**src/rtl/fifo_1d_22to64.sv**
```systemverilog
// Reassembles 22-bit link chunks into 64-bit words (3-chunk long, 2-chunk short)
// and holds each finished word in a one-entry output register.
module fifo_1d_22to64 (
  input  logic        clk,
  input  logic        rst,
  input  logic [21:0] a_data,
  input  logic        a_short,
  input  logic        a_valid,
  output logic        a_ready,
  output logic [63:0] b_data,
  output logic        b_short,
  output logic        b_valid,
  input  logic        b_ready
);

  typedef enum logic [1:0] {
    C0 = 2'd0,
    C1 = 2'd1,
    C2 = 2'd2
  } cnt_e;

  cnt_e        r_cnt;
  logic        r_tgt_short;
  logic [43:0] r_acc;
  logic [63:0] r_b_data;
  logic        r_b_short;
  logic        r_b_valid;

  cnt_e        w_cnt_nxt;
  logic        w_tgt_nxt;
  logic [43:0] w_acc_nxt;
  logic [63:0] w_bd_nxt;
  logic        w_bs_nxt;
  logic        w_bv_nxt;
  logic        w_final;
  logic        w_take;

  // Only the word-completing chunk needs room in the output register.
  assign w_final = ((r_cnt == C1) && r_tgt_short) || (r_cnt == C2);
  assign a_ready = !w_final || !r_b_valid || b_ready;
  assign w_take  = a_valid && a_ready;

  always_comb begin
    w_cnt_nxt = r_cnt;
    w_tgt_nxt = r_tgt_short;
    w_acc_nxt = r_acc;
    w_bd_nxt  = r_b_data;
    w_bs_nxt  = r_b_short;
    w_bv_nxt  = r_b_valid;
    if (r_b_valid && b_ready) begin
      w_bv_nxt = 1'b0;
    end
    if (w_take) begin
      unique case (r_cnt)
        C0: begin
          w_tgt_nxt = a_short;
          // Long words keep only the 20 payload bits; the pad bits are dropped.
          w_acc_nxt[43:22] = a_short ? a_data
                                     : {2'b00, a_data[19:0]};
          w_cnt_nxt = C1;
        end
        C1: begin
          if (r_tgt_short) begin
            w_bd_nxt  = {20'h0, r_acc[43:22], a_data};
            w_bs_nxt  = 1'b1;
            w_bv_nxt  = 1'b1;
            w_cnt_nxt = C0;
          end else begin
            w_acc_nxt[21:0] = a_data;
            w_cnt_nxt = C2;
          end
        end
        C2: begin
          w_bd_nxt  = {r_acc[41:22], r_acc[21:0], a_data};
          w_bs_nxt  = 1'b0;
          w_bv_nxt  = 1'b1;
          w_cnt_nxt = C0;
        end
        default: begin
          w_cnt_nxt = C0;
        end
      endcase
    end
  end

  always_ff @(posedge clk) begin
    if (rst) begin
      r_cnt       <= C0;
      r_tgt_short <= 1'b0;
      r_acc       <= '0;
      r_b_data    <= '0;
      r_b_short   <= 1'b0;
      r_b_valid   <= 1'b0;
    end else begin
      r_cnt       <= w_cnt_nxt;
      r_tgt_short <= w_tgt_nxt;
      r_acc       <= w_acc_nxt;
      r_b_data    <= w_bd_nxt;
      r_b_short   <= w_bs_nxt;
      r_b_valid   <= w_bv_nxt;
    end
  end

  assign b_data  = r_b_data;
  assign b_short = r_b_short;
  assign b_valid = r_b_valid;

endmodule
```
**config.mk**
```make
export PLATFORM = ihp-sg13g2
export DESIGN_NAME = fifo_1d_22to64
export DESIGN_NICKNAME = d
export VERILOG_FILES = /design/src/rtl/fifo_1d_22to64.sv
export SDC_FILE = /design/constraint.sdc
export NUM_CORES = 1
export LEC_CHECK = 0
export ABC_AREA = 1
export ABC_CLOCK_PERIOD_IN_PS = 1300
export BUFFER_PORTS_ARGS = -buffer_cell sg13g2_buf_2
export CAP_MARGIN = 10
export CORE_MARGIN = 35
export CORE_UTILIZATION = 57
export CTS_BUF_LIST = sg13g2_buf_8 sg13g2_buf_16
export CTS_CLUSTER_DIAMETER = 200
export CTS_CLUSTER_SIZE = 5
export DETAILED_ROUTE_END_ITERATION = 8
export PLACE_DENSITY_LB_ADDON = 0.15
export SETUP_SLACK_MARGIN = 0.05
export SYNTH_ARGS = -nofsm -noshare
export SYNTH_HDL_FRONTEND = slang
export SYNTH_SLANG_ARGS = --single-unit
```
**constraint.sdc**
```tcl
create_clock -name clk -period 1.3 [get_ports clk]
set_input_delay 0.065 -clock clk [delete_from_list [all_inputs] [get_ports clk]]
set_output_delay 0.065 -clock clk [all_outputs]
set_load 0.1 [all_outputs]
```
== Yosys cells after proc, flatten, opt, wreduce, memory -nomap -nowiden ==
Cells that the tools add are included.

* Register bits after elaboration: 113
* Output and inout port bits: 67

* Bitwise logic cells: 1
* Reductions and logical operators: 13
* Muxes and demuxes: 11
* Equality and inequality tests: 3

{| class="wikitable"
|+ Operators with widths
! cell !! count
|-
| $pmux W64 S2 || 1
|-
| $mux W64 || 1
|-
| $mux W22 || 1
|-
| $reduce_and A3 Y1 || 2
|-
| $mux W1 || 4
|-
| $pmux W1 S2 || 2
|-
| $pmux W2 S2 || 1
|-
| $logic_and A1 B1 Y1 || 3
|-
| $logic_or A1 B1 Y1 || 3
|-
| $eq A2 B1 Y1 const B || 1
|-
| $eq A2 B2 Y1 const B || 1
|-
| $logic_not A1 Y1 || 2
|-
| $logic_not A2 Y1 || 1
|-
| $mux W2 || 1
|-
| $ne A2 B2 Y1 const B || 1
|-
| $reduce_and A2 Y1 || 1
|-
| $reduce_bool A2 Y1 || 1
|-
| $not A1 Y1 || 1
|}

== Logic depth before layout (Yosys ltp) ==
Gate-level depths: netlist (run 1).

* Word-level depth: 8
* Depth in mapped cells: 10
* Gate-level depth less buffers: 7

== Least setup slack after synthesis (run 1) ==
Ideal clock, no wire load.

* Path kind: flip-flop to flip-flop
* From: register r_b_valid (netlist: b_valid)
* To: register r_acc[28]
* Path slack: -15 ps
* Data required time: 1179 ps
* Arrival time: 1194 ps
* Cell stages (with the launch flop): 8
* Clock period less this slack: 1315 ps
* Cell sequence: dfrbpq_1 nor2b_1 nand2_2 buf_8 buf_2 nand4_1 nand2_1 nor2b_1

* Longest elaborated chain between the ends: 5

{| class="wikitable"
|+ Ends and longest elaborated chain
! item !! RTL line !! text
|-
| from (decl) || 27 || <nowiki>logic r_b_valid;</nowiki>
|-
| from (signal assigned) || 100 || <nowiki>r_b_valid <= w_bv_nxt;</nowiki>
|-
| $logic_not A1 Y1 || 40 || <nowiki>assign a_ready = !w_final || !r_b_valid || b_ready;</nowiki>
|-
| $logic_or A1 B1 Y1 (2 in a row) || 40 ||
|-
| net a_ready || 9 || <nowiki>output logic a_ready,</nowiki>
|-
| $logic_and A1 B1 Y1 || 41 || <nowiki>assign w_take = a_valid && a_ready;</nowiki>
|-
| $reduce_and A2 Y1 (no source line) || -- ||
|-
| to (signal assigned) || 97 || <nowiki>r_acc <= w_acc_nxt;</nowiki>
|-
| to (decl) || 24 || <nowiki>logic [43:0] r_acc;</nowiki>
|}

The timed path passes the listed nets, and every way through them passes these cells.
A chain may end at the register's enable or synchronous reset.

== Final worst setup path (run 1) ==
* From: register r_cnt[1]
* To: register r_b_data[39] (netlist: b_data[39])

* Longest elaborated chain between the ends: 8
* Elaborated cells on any way between the ends: 12

{| class="wikitable"
|+ Ends and longest elaborated chain
! item !! RTL line !! text
|-
| from (decl) || 22 || <nowiki>cnt_e r_cnt;</nowiki>
|-
| from (signal assigned) || 95 || <nowiki>r_cnt <= w_cnt_nxt;</nowiki>
|-
| $eq A2 B1 Y1 || 39, 54 ||
|-
| $logic_and A1 B1 Y1 || 39 || <nowiki>assign w_final = ((r_cnt == C1) && r_tgt_short) || (r_cnt == C2);</nowiki>
|-
| $logic_or A1 B1 Y1 || 39 ||
|-
| $logic_not A1 Y1 || 40 ||
|-
| $logic_or A1 B1 Y1 (2 in a row) || 40 ||
|-
| $logic_and A1 B1 Y1 || 41 ||
|-
| $reduce_and A3 Y1 (no source line) || -- ||
|-
| to (signal assigned) || 98 || <nowiki>r_b_data <= w_bd_nxt;</nowiki>
|-
| to (decl) || 25 || <nowiki>logic [63:0] r_b_data;</nowiki>
|}

Several ways; a longest one is shown, not always the timed one.

==> results.cfg, run 1 <==
[status]
status = finished, violations left
failed_checks = max-fanout violations

[drt]
route.vias.total = 4920
final_antenna_net_count = 0
dr_top_layer = Metal5
drc = 0
wire_length_per_cell_um = 22.8
drt_first_pass_iters = 4
drt-vias-per-instance = 5.11
routed_wirelength_um = 21900
wirelength_metal2_um = 10800
route.metal3.wl_um = 10600
drt_iter0_markers = 245
dr_wl_metal4_um = 507

[pwr]
pwr_density_cell_nw_per_um2 = 778
power.ir.vdd_worst_mv = 8.47
power.static_leakage_nw = 308
design_power_total_mw = 10.6

[die]
die_width_um = 202
initial_core_util_pct = 58.6
io_pins = 94
row_count = 34
die-height_um = 202
core_um2 = 16900
floorplan.tapcells = 0
area_of_the_die_um2 = 40700

[synthesis]
synth.lib_cells_used.distinct = 19
ys.flop_type = sg13g2_dfrbpq_1
yosys.area_share.simple_pct = 22.0
synth_top_cell_by_area = sg13g2_dfrbpq_1
synthTopCellsByArea = sg13g2_dfrbpq_1 56%, sg13g2_a21oi_1 10%, sg13g2_nand2_1 9.9%
synth-compound-area-share_pct = 12.3
ys_top_cells_by_count = 135 x sg13g2_nand2_1, 113 x sg13g2_dfrbpq_1, 112 x sg13g2_a21oi_1
syn_inst = 643
synth.yosys.seq_area_share_pct = 55.9
post_synth_xor_area_fraction_pct = 0
most_used_standard_cell_by_instance_count_after_synthesis = sg13g2_nand2_1
yosysTopAreaCellShare_pct = 55.9
synth.area.mux_share_pct = 0
syn_avg_cell_area_um2 = 15.4
synth.ff_latch_count = 113
yosys_warnings = 1
syn-cell-area_um2 = 9910
largest_family_of_logic_cells_by_synthesized_area = simple AND/OR/NAND/NOR gates

[timing]
finalHoldViolations = 0
min_period_over_period_pct = 91.7
fin_setup_tns_ps = 0
period_needed_ps = 1190
max_slew.worst_pin.slew_ps = 237
timing.max_slew.rel_slack_pct = 90.5
drv_slew = 0
finalWorstSetupSlack_ps = 108
number_of_max_fanout_violations_in_the_final_report = 1
clock_tree_skew_after_final_layout_ps = 9.07
max_freq_mhz = 839
grt_setup_unrepaired = true
setup_viol = 0

[placement]
place.gp.congestion = 0.532
place_hpwl_um = 16400
port_buffers = 93
post_placement_worst_setup_slack_ps = 85.8

[layout]
layout-drive-gt1-share_pct = 18.0
multi_input_comb_area_um2 = 3400
synthToLayoutAreaGrowth_pct = 38.1
seqCellArea_um2 = 5540
final_net_count = 977
final.fill_count = 667
antenna-diode-count = 0

[clocking]
cts-root-to-sink-buffers = 3
tritoncts_clock_tree = done
cts_max_level = 5
cts_inserted_buffers = 49
clk_pin_slew_worst_paths_ps = 20
cts.sink_count = 113
clk_root_buffer_cell = sg13g2_buf_8
insertion_delay_ps = 360

[global_routing]
largest_net_degree_at_the_start_of_global_routing = 17
globalRoute.totalOverflow = 0
globalRouteTotalUtil_pct = 7.10
number_of_global_route_vias_before_repair = 5122
antenna_found_initial = 0
grt_pass1_wl_um = 33900

[run]
max_cap_violations = 0

[critical_path]
crit_type = reg2reg
critical_path.endpoint_type = flop
critical_path_required_ps = 1540
timing.critical_path.from_type = flop
arrival_ps = 1430
timing.critical_path.fanout_max = 8

[worst_hold_path]
min-delay-path-class = in2reg
[through the flow]
stage,hold WS [ps],instances,area [µm²],util [%]
finish,17.3,963,13700,81.0
global route,52.5,963,13700,81.0
CTS,5.52,963,13600,80.5
detailed placement,264,875,11600,68.8
global placement,261,875,11600,68.8
floorplan,175,755,10700,-
[final cells by class]
class / count / area share (%)
clock inverter: 15 / 0.597
multi-input combinational: 412 / 24.9
clock buffer: 49 / 11.0
tie: 113 / 5.99
timing repair buffer: 193 / 14.3
inverter: 68 / 2.80
sequential: 113 / 40.5
[critical path: stages, from the launching register on]
cell and delay [ps]:
sg13g2_dfrbpq_2 200, sg13g2_inv_1 50, sg13g2_nand3_1 90, sg13g2_nand2_2 50, sg13g2_nand3_1 170, sg13g2_buf_8 140
sg13g2_buf_2 110, sg13g2_buf_4 110, sg13g2_nor2_1 60, sg13g2_a21oi_1 40, sg13g2_nor2_1 50
[placed cells by master, fill, tap and decap left out, types with 22 or more instances in the layout]
cell type             count
sg13g2_nor2b_1           24
sg13g2_tiehi            113
sg13g2_nor2_1            84
sg13g2_buf_1             56
sg13g2_o21ai_1           22
sg13g2_nand4_1           24
sg13g2_inv_1             82
sg13g2_a21oi_1          112
sg13g2_buf_2            101
sg13g2_buf_8             37
sg13g2_nand2_1          134
sg13g2_dfrbpq_1         110
sg13g2_dlygate4sd3_1     24
[repair_timing]
item,CTS,global route
gates resized for setup,3,20
hold endpoints to repair,48,0
setup buffers,0,0
endpoints found under the setup margin,1,57
hold buffers,24,0
[where the power goes]
| group | internal [mW] | switching [mW] |
|---|---|---|
| combinational | 0.233 | 0.418 |
| sequential | 4.88 | 0.0357 |
| clock | 3.67 | 1.40 |
[logic make-up after synthesis]
logic type | count (synthesis)
simple gates | 278
buf+inv | 117
flops | 113
other cells | 1
compound gates | 134
[metal layers]
layer / vias up / track usage [%]
Metal1: 2641 / -
Metal3: 92 / 12.2
Metal4: 2 / 0
Metal2: 2185 / 16.6
Metal5: - / 0
[final timing paths]
path | end | slack, ps | cells after the start | from
max reg2reg | b_data[39] | 110 | 10 | r_cnt[1]
max | b_data[39] | 110 | 10 | r_cnt[1]
min reg2reg | r_acc[8] | 290 | 2 | r_acc[8]
min | r_tgt_short | 20 | 5 | a_short
[flip-flops by register name (all words and copies together) (netlist names)]
signal       cells
r_acc           44
r_tgt_short      1
b_short          1
b_valid          1
r_cnt            2
b_data          64
(Power assumes the default switching activity.)
==> inputs of run 2 (changes only) <==
--- a/config.mk
+++ b/config.mk
@@ -7,7 +7,7 @@
 export LEC_CHECK = 0
 export ABC_AREA = 1
 export ABC_CLOCK_PERIOD_IN_PS = 1300
-export BUFFER_PORTS_ARGS = -buffer_cell sg13g2_buf_2
+export BUFFER_PORTS_ARGS = -buffer_cell sg13g2_buf_1
 export CAP_MARGIN = 10
 export CORE_MARGIN = 35
 export CORE_UTILIZATION = 57
==> run 2 against run 1 <==
Compared with the run above: the flow still finishes with violations (max-fanout violations); non-clock buffer count grew 10; sequential power is essentially flat; routed wire length grew 1.1%; flip-flop and latch count is the same; critical path type unchanged; cell count grew 1.0%; first-iteration DRC count grew 6.5%; die area is the same; combinational power shrank 0.6%; maximum frequency is essentially flat.
==> results.cfg, run 2 (synthesized netlist as in run 1, its figures left out) <==
[die]
core_um2 = 16900
floorplan.tapcells = 0
area_of_the_die_um2 = 40700
die_width_um = 202
row_count = 34
die-height_um = 202
initial_core_util_pct = 58.6
io_pins = 94

[layout]
finalNonFillerCells = 973
layout-drive-gt1-share_pct = 9.04
largest_reg_flops = 64
layout.cells.most_common = sg13g2_buf_1
final_core_util_pct = 80.3
layout.cells.most_common_list = 153 x sg13g2_buf_1, 135 x sg13g2_nand2_1, 113 x sg13g2_tiehi, 111 x sg13g2_a21oi_1, 110 x sg13g2_dfrbpq_1
final_net_count = 987
antenna-diode-count = 0
synthToLayoutAreaGrowth_pct = 37.0

[pwr]
power.ir.vdd_worst_mv = 10.9
power.static_leakage_nw = 308
pwr_density_cell_nw_per_um2 = 786

[global_routing]
number_of_global_route_vias_before_repair = 5189
largest_net_degree_at_the_start_of_global_routing = 17
antenna_found_initial = 0
grt_pass1_wl_um = 34000
globalRouteTotalUtil_pct = 7.12
globalRoute.totalOverflow = 0

[timing]
max_slew.worst_pin.slew_ps = 462
final.hold.worst_slack_ps = 57.3
min_period_over_period_pct = 91.7
fin_setup_tns_ps = 0
setup_viol = 0
finalHoldViolations = 0
period_needed_ps = 1190
max_freq_mhz = 839
grt_setup_unrepaired = true
clock_tree_skew_after_final_layout_ps = 9.57
number_of_max_fanout_violations_in_the_final_report = 1
timing.max_slew.rel_slack_pct = 81.6
drv_slew = 0

[drt]
drt_iter0_markers = 261
routed_wirelength_um = 22100
route.metal3.wl_um = 10600
final_antenna_net_count = 0
wire_length_per_cell_um = 22.8
dr_wl_metal4_um = 615
wirelength_metal2_um = 10900
drt-vias-per-instance = 5.14
drc = 0
drt_first_pass_iters = 4
route.vias.total = 5003

[clocking]
cts.sink_count = 113
tritoncts_clock_tree = done
clk_pin_slew_worst_paths_ps = 20
cts_max_level = 5
clk_root_buffer_cell = sg13g2_buf_8
cts_inserted_buffers = 49
cts-root-to-sink-buffers = 3
insertion_delay_ps = 370

[worst_hold_path]
whs_path_depth = 5
min-delay-path-class = in2reg

[critical_path]
critical_path_required_ps = 1540
worst_r2r_path_depth = 10
timing.reg2reg.setup_slack_ps = 110
timing.critical_path.from_type = flop
rr_endpoint = b_data[28]
regToRegStartpoint = r_cnt[1]
critical_path_buf_inv_count = 4
crit_family = simple AND/OR/NAND/NOR gates
crit_path_start = r_cnt[1]
path_depth = 10
critical_path.endpoint_type = flop
crit_type = reg2reg
timing.critical_path.fanout_max = 8
crit_path_cell_trace = inv_2 > nand3_1 > nand2_2 > nand3_1 > buf_8 > buf_2 > buf_2 > nor2_1 > a21oi_1 > nor2_1
arrival_ps = 1430
timing.critical_path.to = b_data[28]
crit_path_max_incr_delay_ps = 210
timing.critical_path.slowest_stage_cell = sg13g2_dfrbpq_2

[status]
status = finished, violations left
failed_checks = max-fanout violations

[placement]
place.gp.congestion = 0.532
port_buffers = 93
place_hpwl_um = 16200
placedCellCount = 876

[run]
max_cap_violations = 0
[run 2: power breakdown]
part	switching (mW)	internal (mW)	total (mW)
combinational	0.422	0.225	0.647
clock	1.43	3.67	5.11
sequential	0.0365	4.88	4.92
total	1.89	8.78	10.7
[run 2: how the worst min path moves through the flow]
stage | to | slack, ps | startpoint
2_1_floorplan | b_data[12] | 170 | a_data[12]
3_5_place_dp | b_data[8] | 280 | a_data[8]
6_report | r_acc[42] | 60 | a_short
3_3_place_gp | b_data[11] | 270 | a_data[11]
5_1_grt | r_tgt_short | 80 | a_short
4_1_cts | r_tgt_short | 40 | a_short
[run 2: metal layers]
layer,GRT usage [%],share of wire (%),up-vias
Metal3,12.4,48,128
Metal2,16.5,49,2204
Metal1,-,-,2671
Metal4,0.0210,2.8,0
Metal5,0,0,-
[run 2: per-stage QoR]
step	cell area, µm²	total power [mW]	worst slack, ps
global placement	11400	5.50	99.8
floorplan	10700	5.38	145
finish	13600	10.7	108
CTS	13500	10.7	54.8
global route	13600	10.9	16.3
detailed placement	11400	5.52	47.1
[run 2: final cells by class]
class,instances,area (µm²)
clock buffer,49,1500
clock inverter,15,81.6
fill,673,3330
inverter,68,385
multi-input combinational,412,3410
sequential,113,5540
tie,113,820
timing repair buffer,203,1840
[run 2: repair_timing]
action	CTS	global route
endpoints found under the setup margin	17	71
pin swaps	0	0
endpoints found under the hold margin	47	0
hold buffers	24	0
setup buffers	4	6
resized for setup	5	21
[run 2: worst register-to-register path: cells and delay by family (launching register included)]
kind / cells / stage delay [ps]
buffers and inverters: 4 / 400
and+or+nand+nor: 5 / 410
DFF: 1 / 210
AOI/OAI and AO/OA: 1 / 50
